===== src/rtl/ahb_cpuif_bridge.sv =====
// ahb_cpuif_bridge: AHB-Lite subordinate that converts each accepted transfer into a
// single-beat CSR cpuif request, with stall retry, ack/err completion and two-cycle ERROR.
module ahb_cpuif_bridge #(
   parameter int AhbAddrWidth = 32,
   parameter int CsrAddrWidth = 12,
   parameter int DataWidth    = 32
) (
   input  logic                    clk_i,
   input  logic                    rst_i,
   input  logic                    hsel_i,
   input  logic [AhbAddrWidth-1:0] haddr_i,
   input  logic [1:0]              htrans_i,
   input  logic                    hwrite_i,
   input  logic [2:0]              hsize_i,
   input  logic [DataWidth-1:0]    hwdata_i,
   input  logic                    hready_i,
   output logic                    hreadyout_o,
   output logic                    hresp_o,
   output logic [DataWidth-1:0]    hrdata_o,
   output logic                    cpuif_req_o,
   output logic                    cpuif_req_is_wr_o,
   output logic [CsrAddrWidth-1:0] cpuif_addr_o,
   output logic [DataWidth-1:0]    cpuif_wr_data_o,
   output logic [DataWidth-1:0]    cpuif_wr_biten_o,
   input  logic                    cpuif_req_stall_wr_i,
   input  logic                    cpuif_req_stall_rd_i,
   input  logic                    cpuif_rd_ack_i,
   input  logic                    cpuif_rd_err_i,
   input  logic                    cpuif_wr_ack_i,
   input  logic                    cpuif_wr_err_i,
   input  logic [DataWidth-1:0]    cpuif_rd_data_i
);
   typedef enum logic [2:0] {S_IDLE, S_REQ, S_WAIT, S_DONE, S_ERR1, S_ERR2} state_t;
   state_t r_state, w_next;
   logic                    r_wr;
   logic [CsrAddrWidth-1:0] r_addr;
   logic [DataWidth-1:0]    r_biten, r_rdata, w_biten;
   logic w_open, w_new, w_hi, w_bad, w_stall, w_ack, w_err, w_cmpl, w_unused;

   assign w_unused = htrans_i[0];
   // A new address phase can only be taken while the previous data phase is completing.
   assign w_open = (r_state == S_IDLE) | (r_state == S_DONE) | (r_state == S_ERR2);
   assign w_new  = w_open & hsel_i & hready_i & htrans_i[1];
   generate
      if (AhbAddrWidth > CsrAddrWidth) begin : g_hi
         assign w_hi = |haddr_i[AhbAddrWidth-1:CsrAddrWidth];
      end else begin : g_nohi
         assign w_hi = 1'b0;
      end
   endgenerate
   assign w_bad = (hsize_i > 3'd2) | ((hsize_i == 3'd1) & haddr_i[0]) |
                  ((hsize_i == 3'd2) & (|haddr_i[1:0])) | w_hi;
   assign w_biten = !hwrite_i ? '0 :
                    (hsize_i == 3'd0) ? 32'h0000_00FF << {haddr_i[1:0], 3'b000} :
                    (hsize_i == 3'd1) ? 32'h0000_FFFF << {haddr_i[1], 4'b0000} : '1;

   // Only the strobes of the registered direction are honoured.
   assign w_stall = r_wr ? cpuif_req_stall_wr_i : cpuif_req_stall_rd_i;
   assign w_ack   = r_wr ? cpuif_wr_ack_i : cpuif_rd_ack_i;
   assign w_err   = r_wr ? cpuif_wr_err_i : cpuif_rd_err_i;
   assign w_cmpl  = (((r_state == S_REQ) & !w_stall) | (r_state == S_WAIT)) & w_ack;

   always_comb begin
      w_next = r_state;
      case (r_state)
         S_IDLE, S_DONE, S_ERR2: w_next = w_new ? (w_bad ? S_ERR1 : S_REQ) : S_IDLE;
         S_REQ:   w_next = w_stall ? S_REQ : w_ack ? (w_err ? S_ERR1 : S_DONE) : S_WAIT;
         S_WAIT:  w_next = w_ack ? (w_err ? S_ERR1 : S_DONE) : S_WAIT;
         S_ERR1:  w_next = S_ERR2;
         default: w_next = S_IDLE;
      endcase
   end

   always_ff @(posedge clk_i or posedge rst_i) begin
      if (rst_i) begin
         r_state <= S_IDLE;
         r_wr    <= 1'b0;
         r_addr  <= '0;
         r_biten <= '0;
         r_rdata <= '0;
      end else begin
         r_state <= w_next;
         if (w_new & !w_bad) begin
            r_wr    <= hwrite_i;
            r_addr  <= {haddr_i[CsrAddrWidth-1:2], 2'b00};
            r_biten <= w_biten;
         end
         if (w_cmpl | (w_new & w_bad))
            r_rdata <= (w_cmpl & !w_err & !r_wr) ? cpuif_rd_data_i : '0;
      end
   end

   assign hreadyout_o       = w_open;
   assign hresp_o           = (r_state == S_ERR1) | (r_state == S_ERR2);
   assign hrdata_o          = r_rdata;
   assign cpuif_req_o       = (r_state == S_REQ);
   assign cpuif_req_is_wr_o = r_wr;
   assign cpuif_addr_o      = r_addr;
   assign cpuif_wr_biten_o  = r_biten;
   assign cpuif_wr_data_o   = ((r_state == S_REQ) & r_wr) ? hwdata_i : '0;
endmodule

===== config.mk =====
export PLATFORM = ihp-sg13g2
export DESIGN_NAME = ahb_cpuif_bridge
export DESIGN_NICKNAME = d
export VERILOG_FILES = /design/src/rtl/ahb_cpuif_bridge.sv
export SDC_FILE = /design/constraint.sdc
export NUM_CORES = 1
export LEC_CHECK = 0
export ABC_AREA = 0
export BUFFER_PORTS_ARGS = -buffer_cell sg13g2_buf_1
export CAP_MARGIN = 40
export CORE_MARGIN = 20
export CORE_UTILIZATION = 43
export DETAILED_ROUTE_END_ITERATION = 16
export GPL_TIMING_DRIVEN = 1
export MAX_ROUTING_LAYER = Metal4
export PLACE_DENSITY = 0.8
export SLEW_MARGIN = 40
export SYNTH_ARGS = -nofsm -noshare
export SYNTH_HDL_FRONTEND = slang
export SYNTH_SLANG_ARGS = --single-unit

===== constraint.sdc =====
create_clock -name clk_i -period 1.51 [get_ports clk_i]
set_input_delay 0.2265 -clock clk_i [delete_from_list [all_inputs] [get_ports clk_i]]
set_output_delay 0.2265 -clock clk_i [all_outputs]
set_load 0.01 [all_outputs]

# Yosys cells after proc, flatten, opt, wreduce, memory -nomap -nowiden
# Cells that the tools add are included.
[classes]
n_lt_le_gt_ge = 1
eq_ne = 7
shifts = 2
n_mux = 14
bitwise = 20
reduce_logical = 9
[op_table]
columns = ["cell", "count"]
rows = [
  ["2-to-1 mux 32 bit", 5],
  ["left shift 16 x 5 -> 32 bit (first input constant)", 1],
  ["left shift 8 x 5 -> 32 bit (first input constant)", 1],
  ["OR reduction 20 bit", 1],
  ["2-to-1 mux 3 bit", 5],
  ["AND 1 bit", 12],
  ["case mux 3 bit (4 select lines)", 1],
  ["equality test 3 x 2 -> 1 bit (second input constant)", 3],
  ["bitwise OR 1 bit", 8],
  ["equality test 3 x 1 -> 1 bit (second input constant)", 2],
  ["equality test 3 bit (second input constant)", 2],
  ["zero test 3 bit", 2],
  ["zero test 1 bit", 4],
  ["> comparator 3 x 2 -> 1 bit (second input constant)", 1],
  ["2-to-1 mux 1 bit", 3],
  ["OR reduction 3 bit", 1],
  ["OR reduction 2 bit", 1],
]
[word_totals]
ff_bits = 78
inputBits = 112
out_inout_bits = 112
word_cells = 58

# Logic depth before layout (Yosys ltp)
# Gate-level depths: netlist of the first run.
[logic_depth]
ltp_word = 8
mapped_depth = 8
depth_no_buf = 5

# Least setup slack after synthesis of the first run
# OpenSTA, ideal clock, no wires.
[synth_timing]
path_type = "flip-flop to flip-flop"
startpoint = "register r_state[0]"
endpoint = "register r_biten[7] (netlist: cpuif_wr_biten_o[7])"
setup_time_ns = 0.119
arrival_time_ns = 1.053
required_ns = 1.391
slack_ns = 0.338
stages_incl_launch_ff = 7
n_path_buf = 1
period_less_slack_ns = 1.172
path_cell_list = "dfrbpq_1 -> xor2_1 -> o21ai_1 -> and4_1 -> nand2_2 -> buf_8 -> mux2_1"
[synth_via]
elab_chain_len = 7
elab_cells_between_ends = 9
classes_between = "2 x eq/ne; 6 x bitwise; 1 x reduce/logical"
[synth_rtl]
columns = ["item", "line", "source"]
rows = [
  ["from (decl)", "34", "state_t r_state, w_next;"],
  ["from (signal assigned)", "82", "r_state <= w_next;"],
  ["equality test 3 x 2 -> 1 bit / zero test 3 bit (equally long branches)", "42", "assign w_open = (r_state == S_IDLE) | (r_state == S_DONE) | (r_state == S_ERR2);"],
  ["bitwise OR 1 bit", "42", ""],
  ["bitwise OR 1 bit *", "42", ""],
  ["net hreadyout_o", "17", "output logic hreadyout_o,"],
  ["AND 1 bit * (3 in series)", "43", "assign w_new = w_open & hsel_i & hready_i & htrans_i[1];"],
  ["AND 1 bit *", "83", "if (w_new & !w_bad) begin"],
  ["to (signal assigned)", "86", "r_biten <= w_biten;"],
  ["to (decl)", "37", "logic [DataWidth-1:0] r_biten, r_rdata, w_biten;"],
]
# The timed path passes the listed nets; every way through them passes the cells marked *.
# A chain may end at the register's enable or synchronous reset.

# Worst setup path after layout of the first run
[layout_timing]
startpoint = "register r_state[2]"
endpoint = "output cpuif_wr_data_o[17]"
[layout_via]
elab_chain_len = 3
[layout_rtl]
columns = ["item", "line", "source"]
rows = [
  ["equality test 3 x 1 -> 1 bit", "100", "assign cpuif_wr_data_o = ((r_state == S_REQ) & r_wr) ? hwdata_i : '0;"],
  ["AND 1 bit", "100", ""],
  ["2-to-1 mux 32 bit", "100", ""],
  ["to (decl)", "23", "output logic [DataWidth-1:0] cpuif_wr_data_o,"],
]
# Every way passes these cells.

==> impl_metrics.env, run 1 <==
export IMPL_ff_latch_area_mm2=0.00245
export IMPL_fmax_ghz=0.707
export IMPL_cts_sinks=50
export IMPL_cts_clk_slew_worst_paths_ps=50
export IMPL_hpwlAfterDp_um=12700
export IMPL_synth_top_area_frac=0.497
export IMPL_seqPwrFrac=0.630
export IMPL_multi_input_area_mm2=0.00196
export IMPL_max_stage_delay_ps=210
export IMPL_cp_buffers_inverters=3
export IMPL_grt_overflow=0
export IMPL_layout_common_cells="buf_1 (254), dfrbpq_1 (48), o21ai_1 (39)"
export IMPL_path_cells="nand2b_1 -> nor2_2 -> and2_2 -> buf_4 -> buf_4 -> and2_1 -> buf_1"
export IMPL_use_metal3=0.118
export IMPL_p_sw_uw=883
export IMPL_grt_antenna_before_repair=0
export IMPL_numCtsBuffers=9
export IMPL_crit_type="reg -> out"
export IMPL_p_sw_frac=0.235
export IMPL_wl_per_cell_um=27.1
export IMPL_synth_simple_area_share=0.241
export IMPL_power_leakage_uw=0.298
export IMPL_p_comb_frac=0.235
export IMPL_h_tree_depth=3
export IMPL_dr_total_vias=2773
export IMPL_cts_tree="done"
export IMPL_core_area_mm2=0.0109
export IMPL_synth_compound_area_frac=0.0843
export IMPL_fp_dieW_um=147
export IMPL_first_global_vias=2834
export IMPL_port_buffers=220
export IMPL_initial_utilization=0.453
export IMPL_ant_nets=0
export IMPL_clkPwrFrac=0.136
export IMPL_critPathCaptureType="output port"
export IMPL_syn_mean_instance_area_um2=16.2
export IMPL_finalCritPeriodShare=0.937
export IMPL_routabilityCongestion=0.731
export IMPL_root_buffer="buf_4"
export IMPL_grt_max_degree=9
export IMPL_die_height_um=147
export IMPL_power_density_mw_per_mm2=565
export IMPL_dr_first_iter_drc_count=202
export IMPL_nets=643
export IMPL_slew_headroom=0.879
export IMPL_via_per_inst=5.18
export IMPL_status="finished, final reports clean"
export IMPL_wl_um=14500
export IMPL_areaGrowthSynthToFinish_pct=35.0
export IMPL_cp_start_kind="flop"
export IMPL_ir_drop_mv=6.22
export IMPL_ys_seq_area_frac=0.497
export IMPL_syn_inst=304
export IMPL_final_cells=535
export IMPL_clk_insertion_delay_late_ps=230
export IMPL_grt_usage=0.126
export IMPL_cap_violations=0
export IMPL_ys_seq_elements=50
export IMPL_internal_power_uw=2880
export IMPL_arrival_ps=1190
export IMPL_placed_cells=517
export IMPL_grt_pass1_wl_um=21300
export IMPL_drv_slew=0
export IMPL_dieArea_mm2=0.0216
export IMPL_min_path_cells=3
export IMPL_grt_use_metal4=0
export IMPL_synth_cell_types=29
export IMPL_min_period_ps=1410
export IMPL_synthTopCellsByArea="dfrbpq_1 (50%), o21ai_1 (7.2%), and2_1 (6.8%)"
export IMPL_mostFrequentLayoutCell="buf_1"
export IMPL_synthMuxAreaShare=0.0685
export IMPL_r2r_cells=7
export IMPL_drc_errors=0
export IMPL_timing_final_ws_setup_ps=95.9
export IMPL_grt_use_metal2=0.263
export IMPL_num_tap_cells=0
export IMPL_fanout_violations=0
export IMPL_num_io_pins=224
export IMPL_worst_pin_slew_ps=302
export IMPL_crit_family="simple AND/OR/NAND/NOR gates"
export IMPL_synth_largest_area_cell="dfrbpq_1"
export IMPL_yosys_warnings=1
export IMPL_cp_required_ps=1280
export IMPL_busiest_layer="Metal2"
export IMPL_cp_common_cell="buf_4"
export IMPL_clk_path_buf_depth=2
export IMPL_synth_xor_area_frac=0.00294
export IMPL_cpMaxStageDelayCell="dfrbpq_2"
export IMPL_dp_worst_setup_slack_ps=92.4
export IMPL_fill_cells=599
export IMPL_hold_viol=0
export IMPL_hp_class="in -> reg"
export IMPL_drive_gt1_frac=0.0636
export IMPL_first_pass_iters=4
export IMPL_setup_violations=0
export IMPL_synth_comb_area_leader="simple AND/OR/NAND/NOR gates"
export IMPL_rows=27
export IMPL_num_antenna_cells=0
export IMPL_cp_max_fo=8
export IMPL_worst_path_stages=7
export IMPL_fin_skew_ps=5.00
export IMPL_syn_cell_area_mm2=0.00493
export IMPL_power_total_uw=3760
synth_stat cells, drive strengths merged:
cell,instances
a21oi,4
a221oi,1
a22oi,1
and2,37
and4,1
buf,51
dfrbpq,50
inv,4
mux2,18
nand2,34
nand2b,8
nand3,33
nand3b,1
nand4,1
nor2,6
nor2b,6
nor3,2
nor4,4
o21ai,39
or3,1
tielo,1
xor2,1
power by group through the flow:
stage / registers, uW / logic [uW] / clock network [uW]
global route: 2390 / 988 / 573
floorplan: 2440 / 425 / 0
global placement: 2380 / 853 / 0
detailed placement: 2390 / 882 / 0
finish: 2370 / 883 / 510
CTS: 2360 / 890 / 527
flip-flops by register name, summed over array words and instances (netlist names):
register / flops
hrdata_o: 32
r_state: 3
cpuif_wr_biten_o: 4
cpuif_req_is_wr_o: 1
cpuif_addr_o: 10
path summary, 6_finish.rpt:
| kind | startpoint | endpoint | slack [ps] |
|---|---|---|---|
| worst max-delay path | r_state[2] | cpuif_wr_data_o[17] | 100 |
| worst min-delay path | cpuif_rd_data_i[9] | hrdata_o[9] | 150 |
| worst max register to register | cpuif_req_is_wr_o | hrdata_o[14] | 130 |
| worst min register to register | hrdata_o[31] | hrdata_o[31] | 290 |
| max in group asynchronous | rst_i | cpuif_req_is_wr_o | 780 |
| min in group asynchronous | rst_i | hrdata_o[7] | 270 |
per-stage QoR:
| stage | util | TNS (ps) | instance area [um2] | hold WS [ps] |
|---|---|---|---|---|
| finish | 0.612 | 0 | 6650 | 147 |
| global route | 0.612 | -1.93 | 6650 | 125 |
| CTS | 0.608 | 0 | 6610 | 136 |
| detailed placement | 0.592 | 0 | 6440 | 284 |
| floorplan | - | 0 | 4940 | 297 |
| global placement | 0.592 | 0 | 6440 | 280 |
repair_timing:
item                       CTS  global route
gates resized for setup      4             6
setup endpoints to repair   22            19
hold buffers                 0             0
setup buffers                0             4
pin swaps                    0             1
tightest hold or removal path: cells and delay by family:
kind                   cells  cell delay [ps]
AOI/OAI and AO/OA          1               40
buffers and inverters      1               50
and+or+nand+nor            1               30
kinds of logic after synthesis:
logic type / Yosys count
and+or+nand+nor: 134
DFF: 50
other: 1
buffers and inverters: 55
AOI/OAI and AO/OA: 45
xor gates and xnor gates: 1
muxes: 18
routing by layer:
layer	up-vias	wire, um
Metal1	1489	-
Metal3	69	5350
Metal5	-	0
Metal4	0	347
Metal2	1215	8830
cell type report:
cell class | count | share of cell area
Sequential cell | 50 | 0.369
Timing Repair Buffer | 266 | 0.307
Multi-Input combinational cell | 198 | 0.295
Clock buffer | 9 | 0.0196
Clock inverter | 6 | 0.00491
Inverter | 4 | 0.00327
Tie cell | 2 | 0.00218
(Power assumes the default switching activity.)
==> inputs of run 2 (changes only) <==
Settings changed: CORE_ASPECT_RATIO set to 1.5.
==> run 2 against run 1 <==
Cell count is 0.75% higher. Core utilization down 0.22 points. Sequential power hardly changed. Clock skew hardly changed. Highest routed layer unchanged.
==> impl_metrics.env, run 2 (same netlist as run 1, synthesis figures left out) <==
export IMPL_metal2_length_um=9180
export IMPL_detailed_place_area_mm2=0.00641
export IMPL_dieArea_mm2=0.0218
export IMPL_cp_common_cell="buf_1"
export IMPL_first_pass_iters=4
export IMPL_grt_usage=0.128
export IMPL_dr_total_vias=2804
export IMPL_slew_headroom=0.869
export IMPL_fanout_violations=0
export IMPL_clk_path_buf_depth=2
export IMPL_fin_skew_ps=5.12
export IMPL_core_area_mm2=0.0108
export IMPL_fp_dieW_um=127
export IMPL_power_density_mw_per_mm2=565
export IMPL_cpMaxStageDelayCell="dfrbpq_1"
export IMPL_port_buffers=220
export IMPL_path_cells="nand2b_1 -> nor2_1 -> and2_2 -> buf_1 -> and2_1 -> buf_1"
export IMPL_drc_errors=0
export IMPL_route_metal3_wl_um=5380
export IMPL_wl_metal4_um=261
export IMPL_num_io_pins=224
export IMPL_die_height_um=171
export IMPL_nets=647
export IMPL_largest_register_ffs=32
export IMPL_rsz0062_at_grt="no"
export IMPL_clk_insertion_delay_late_ps=230
export IMPL_finalCritPeriodShare=0.925
export IMPL_grt_pass1_wl_um=21300
export IMPL_power_leakage_uw=0.296
export IMPL_initial_utilization=0.455
export IMPL_dr_first_iter_drc_count=131
export IMPL_hp_class="in -> reg"
export IMPL_cp_start_kind="flop"
export IMPL_cp_required_ps=1280
export IMPL_grt_overflow=0
export IMPL_cap_violations=0
export IMPL_max_stage_delay_ps=230
export IMPL_cts_tree="done"
export IMPL_setup_violations=0
export IMPL_routabilityCongestion=0.762
export IMPL_dp_worst_setup_slack_ps=117
export IMPL_num_tap_cells=0
export IMPL_root_buffer="buf_4"
export IMPL_hpwlAfterDp_um=12800
export IMPL_stdcell_area_mm2=0.00661
export IMPL_cp_buffers_inverters=2
export IMPL_timing_final_ws_setup_ps=114
export IMPL_min_period_ps=1400
export IMPL_rows=33
export IMPL_status="finished, final reports clean"
export IMPL_critPathCaptureType="output port"
export IMPL_fin_setup_tns_ps=0
export IMPL_final_cells=539
export IMPL_wl_per_cell_um=27.5
export IMPL_h_tree_depth=3
export IMPL_ant_nets=0
export IMPL_arrival_ps=1170
export IMPL_grt_max_degree=9
export IMPL_fmax_ghz=0.716
export IMPL_numCtsBuffers=9
export IMPL_wl_um=14800
export IMPL_cts_sinks=50
export IMPL_num_antenna_cells=0
export IMPL_cp_max_fo=7
export IMPL_crit_type="reg -> out"
export IMPL_areaGrowthSynthToFinish_pct=34.0
export IMPL_worst_pin_slew_ps=329
export IMPL_crit_family="simple AND/OR/NAND/NOR gates"
export IMPL_grt_antenna_before_repair=0
export IMPL_mostFrequentLayoutCell="buf_1"
export IMPL_via_per_inst=5.20
export IMPL_cts_clk_slew_worst_paths_ps=50
export IMPL_placed_cells=521
export IMPL_layout_common_cells="buf_1 (263), dfrbpq_1 (50), o21ai_1 (39)"
export IMPL_fin_hold_ws_ps=153
export IMPL_drive_gt1_frac=0.0482
export IMPL_hold_viol=0
export IMPL_top_layer_used="Metal4"
export IMPL_ir_drop_mv=5.13
export IMPL_first_global_vias=2857
export IMPL_drv_slew=0
-- run 2: report_power, final --
part | internal, uW | switching, uW
Combinational | 360 | 487
Clock | 232 | 288
Sequential | 2250 | 112
-- run 2: worst register-to-register path: stages (launching register included) --
cell and delay, ps:
dfrbpq_1 230, xor2_1 120, o21ai_1 140, and4_1 210
nor2b_1 150, buf_8 110, buf_1 170, o21ai_1 110
-- run 2: area by class of cell --
class | count | area (um2)
clock buffers | 9 | 131
clock inverters | 6 | 32.7
fillers | 592 | 4230
inverters | 4 | 21.8
multi-input cells | 198 | 1960
flip-flops and latches | 50 | 2450
tie cells | 2 | 14.5
repair buffers | 270 | 2000
-- run 2: per-stage QoR --
stage	util	total power, uW
2_1_floorplan	-	2870
3_3_place_gp	0.592	3220
3_5_place_dp	0.592	3250
4_1_cts	0.607	3760
5_1_grt	0.610	3930
6_report	0.610	3730
-- run 2: layer usage --
metal | track usage | up-vias
Metal1 | - | 1495
Metal2 | 0.268 | 1250
Metal3 | 0.118 | 59
Metal4 | 0 | 0
Metal5 | - | -
-- run 2: worst paths after layout --
path	startpoint	end	slack, ps	depth (start not counted)
setup / recovery	r_state[2]	cpuif_wr_data_o[25]	110	6
hold reg to reg	hrdata_o[26]	hrdata_o[26]	290	2
min in group asynchronous	rst_i	cpuif_addr_o[10]	330	2
hold / removal	cpuif_rd_data_i[20]	hrdata_o[20]	150	3
max in group asynchronous	rst_i	hrdata_o[11]	740	4
setup reg to reg	r_state[2]	hrdata_o[0]	150	7
-- run 2: what timing repair did --
action / CTS / global route
hold buffers: 0 / 0
endpoints found under the setup margin: 9 / 24
gates resized for setup: 1 / 3
pin swaps: 0 / 1
setup buffers: 0 / 3
==> inputs of run 3 (changes only) <==
Settings changed: CORE_UTILIZATION 43 to 25, PLACE_DENSITY 0.8 to 0.5.
==> run 3 against run 2 <==
Die area grew 50%. Worst setup slack gained 6.8 ps. Count of clock-buffer cells in the layout is the same. Sequential power is essentially flat. Final area grew 1.6%. Total power grew 7.9%. Maximum frequency grew 0.49%. Clock skew shrank 2.9 ps. Flip-flop and latch count is the same. Critical endpoint is now cpuif_wr_data_o[19]. Largest cell class unchanged. Core utilization shrank 26 points. Clock power grew 55%. First-iteration DRC count shrank 31%.
==> impl_metrics.env, run 3 (same netlist as run 1, synthesis figures left out) <==
export IMPL_status="finished, final reports clean"
export IMPL_fin_hold_ws_ps=202
export IMPL_first_global_vias=3050
export IMPL_first_pass_iters=4
export IMPL_fp_dieW_um=155
export IMPL_wl_um=15700
export IMPL_fin_util=0.353
export IMPL_grt_max_degree=9
export IMPL_fin_skew_ps=2.24
export IMPL_root_buffer="buf_8"
export IMPL_ctsHoldBuffers=0
export IMPL_multi_input_area_mm2=0.00195
export IMPL_hpwlAfterDp_um=13500
export IMPL_fill_cells=1277
export IMPL_hp_class="in -> reg"
export IMPL_crit_type="reg -> out"
export IMPL_cts_setup_buffers=0
export IMPL_critPathCaptureType="output port"
export IMPL_cpMaxStageDelayCell="dfrbpq_2"
export IMPL_crit_family="simple AND/OR/NAND/NOR gates"
export IMPL_use_metal3=0.0976
export IMPL_cts_clk_slew_worst_paths_ps=30
export IMPL_stdcell_area_mm2=0.00671
export IMPL_dieArea_mm2=0.0328
export IMPL_numCtsBuffers=9
export IMPL_ant_nets=0
export IMPL_cts_tree="done"
export IMPL_grt_use_metal4=0
export IMPL_routabilityCongestion=0.804
export IMPL_layout_common_cells="buf_1 (253), dfrbpq_1 (48), o21ai_1 (39)"
export IMPL_clk_insertion_delay_late_ps=180
export IMPL_grt_use_metal2=0.173
export IMPL_grt_antenna_before_repair=0
export IMPL_grt_pass1_wl_um=22900
export IMPL_setup_violations=0
export IMPL_mostFrequentLayoutCell="buf_1"
export IMPL_drive_gt1_frac=0.0634
export IMPL_power_leakage_uw=0.793
export IMPL_ff_latch_area_mm2=0.00245
export IMPL_initial_utilization=0.259
export IMPL_hold_viol=0
export IMPL_num_io_pins=224
export IMPL_wl_per_cell_um=29.3
export IMPL_core_area_mm2=0.0190
export IMPL_grt_overflow=0
export IMPL_num_antenna_cells=0
export IMPL_cp_start_kind="flop"
export IMPL_fanout_violations=0
export IMPL_power_total_uw=4030
export IMPL_ir_drop_mv=10.2
export IMPL_detailed_place_area_mm2=0.00645
export IMPL_worst_pin_slew_ps=238
export IMPL_h_tree_depth=3
export IMPL_busiest_layer="Metal2"
export IMPL_num_tap_cells=0
export IMPL_slew_headroom=0.905
export IMPL_grt_usage=0.0909
export IMPL_arrival_ps=1160
export IMPL_nets=644
export IMPL_min_period_ps=1390
export IMPL_port_buffers=220
export IMPL_power_density_mw_per_mm2=600
export IMPL_cts_sinks=50
export IMPL_die_height_um=212
export IMPL_path_cells="nand2b_1 -> nor2_1 -> and2_1 -> buf_2 -> buf_2 -> and2_1 -> buf_1"
export IMPL_finalCritPeriodShare=0.920
export IMPL_clk_path_buf_depth=2
export IMPL_cap_violations=0
export IMPL_via_per_inst=5.20
export IMPL_drc_errors=0
export IMPL_rows=44
export IMPL_largest_register_ffs=32
export IMPL_rsz0062_at_grt="no"
export IMPL_dr_first_iter_drc_count=90
export IMPL_fmax_ghz=0.720
export IMPL_dr_total_vias=2789
export IMPL_areaGrowthSynthToFinish_pct=36.1
export IMPL_max_stage_delay_ps=210
export IMPL_cp_max_fo=8
export IMPL_cp_buffers_inverters=3
export IMPL_drv_slew=0
export IMPL_fin_setup_tns_ps=0
export IMPL_cp_required_ps=1280
## run 3: cell types whose count changed in the layout (fill, tap and decap cells not counted), moves of 2 or more
cell and change:
buf_1 -10, buf_2 +5, buf_4 -9, buf_8 +11, dfrbpq_1 -2, dfrbpq_2 +2
## run 3: timing repair
| action | 4_1_cts | 5_1_grt |
|---|---|---|
| endpoints found under the setup margin | 16 | 18 |
| cloned | 0 | 0 |
| resized for setup | 2 | 4 |
| endpoints found under the hold margin | 0 | 0 |
## run 3: metrics by stage
step | worst slack (ps) | cells
4_1_cts | 14.7 | 536
3_5_place_dp | 99.3 | 521
6_report | 121 | 536
2_1_floorplan | 201 | 305
5_1_grt | 4.66 | 536
3_3_place_gp | 125 | 521
## run 3: final timing paths
kind / end / slack, ps / cells past startpoint / startpoint
worst max register to register: hrdata_o[5] / 170 / 7 / r_state[2]
worst max-delay path: cpuif_wr_data_o[19] / 120 / 7 / r_state[2]
min in group asynchronous: hrdata_o[27] / 440 / 2 / rst_i
worst min register to register: hrdata_o[18] / 290 / 2 / hrdata_o[18]
worst min-delay path: hrdata_o[21] / 200 / 3 / cpuif_rd_data_i[21]
max in group asynchronous: hrdata_o[12] / 770 / 3 / rst_i
## run 3: layer usage
metal | part of all wire | wire [um] | vias up
Metal1 | - | - | 1496
Metal2 | 0.56 | 8790 | 1276
Metal3 | 0.44 | 6860 | 17
Metal4 | 0.0024 | 38 | 0
Metal5 | 0 | 0 | -
## run 3: area by class of cell
type / count / area share
clock inverter: 6 / 0.00487
clock buffer: 9 / 0.0316
multi-input combinational: 198 / 0.291
inverter: 4 / 0.00324
sequential: 50 / 0.366
timing repair buffer: 267 / 0.301
tie: 2 / 0.00216
## run 3: power breakdown
group / internal, uW / total, uW / switching, uW
clock network: 451 / 805 / 354
registers: 2260 / 2380 / 117
logic: 363 / 839 / 476
## run 3: worst register-to-register path, stage by stage (launching register included)
cell,delay (ps)
dfrbpq_2,210
xor2_1,110
o21ai_1,160
and4_1,220
nor2b_1,160
buf_8,120
buf_1,150
o21ai_1,100
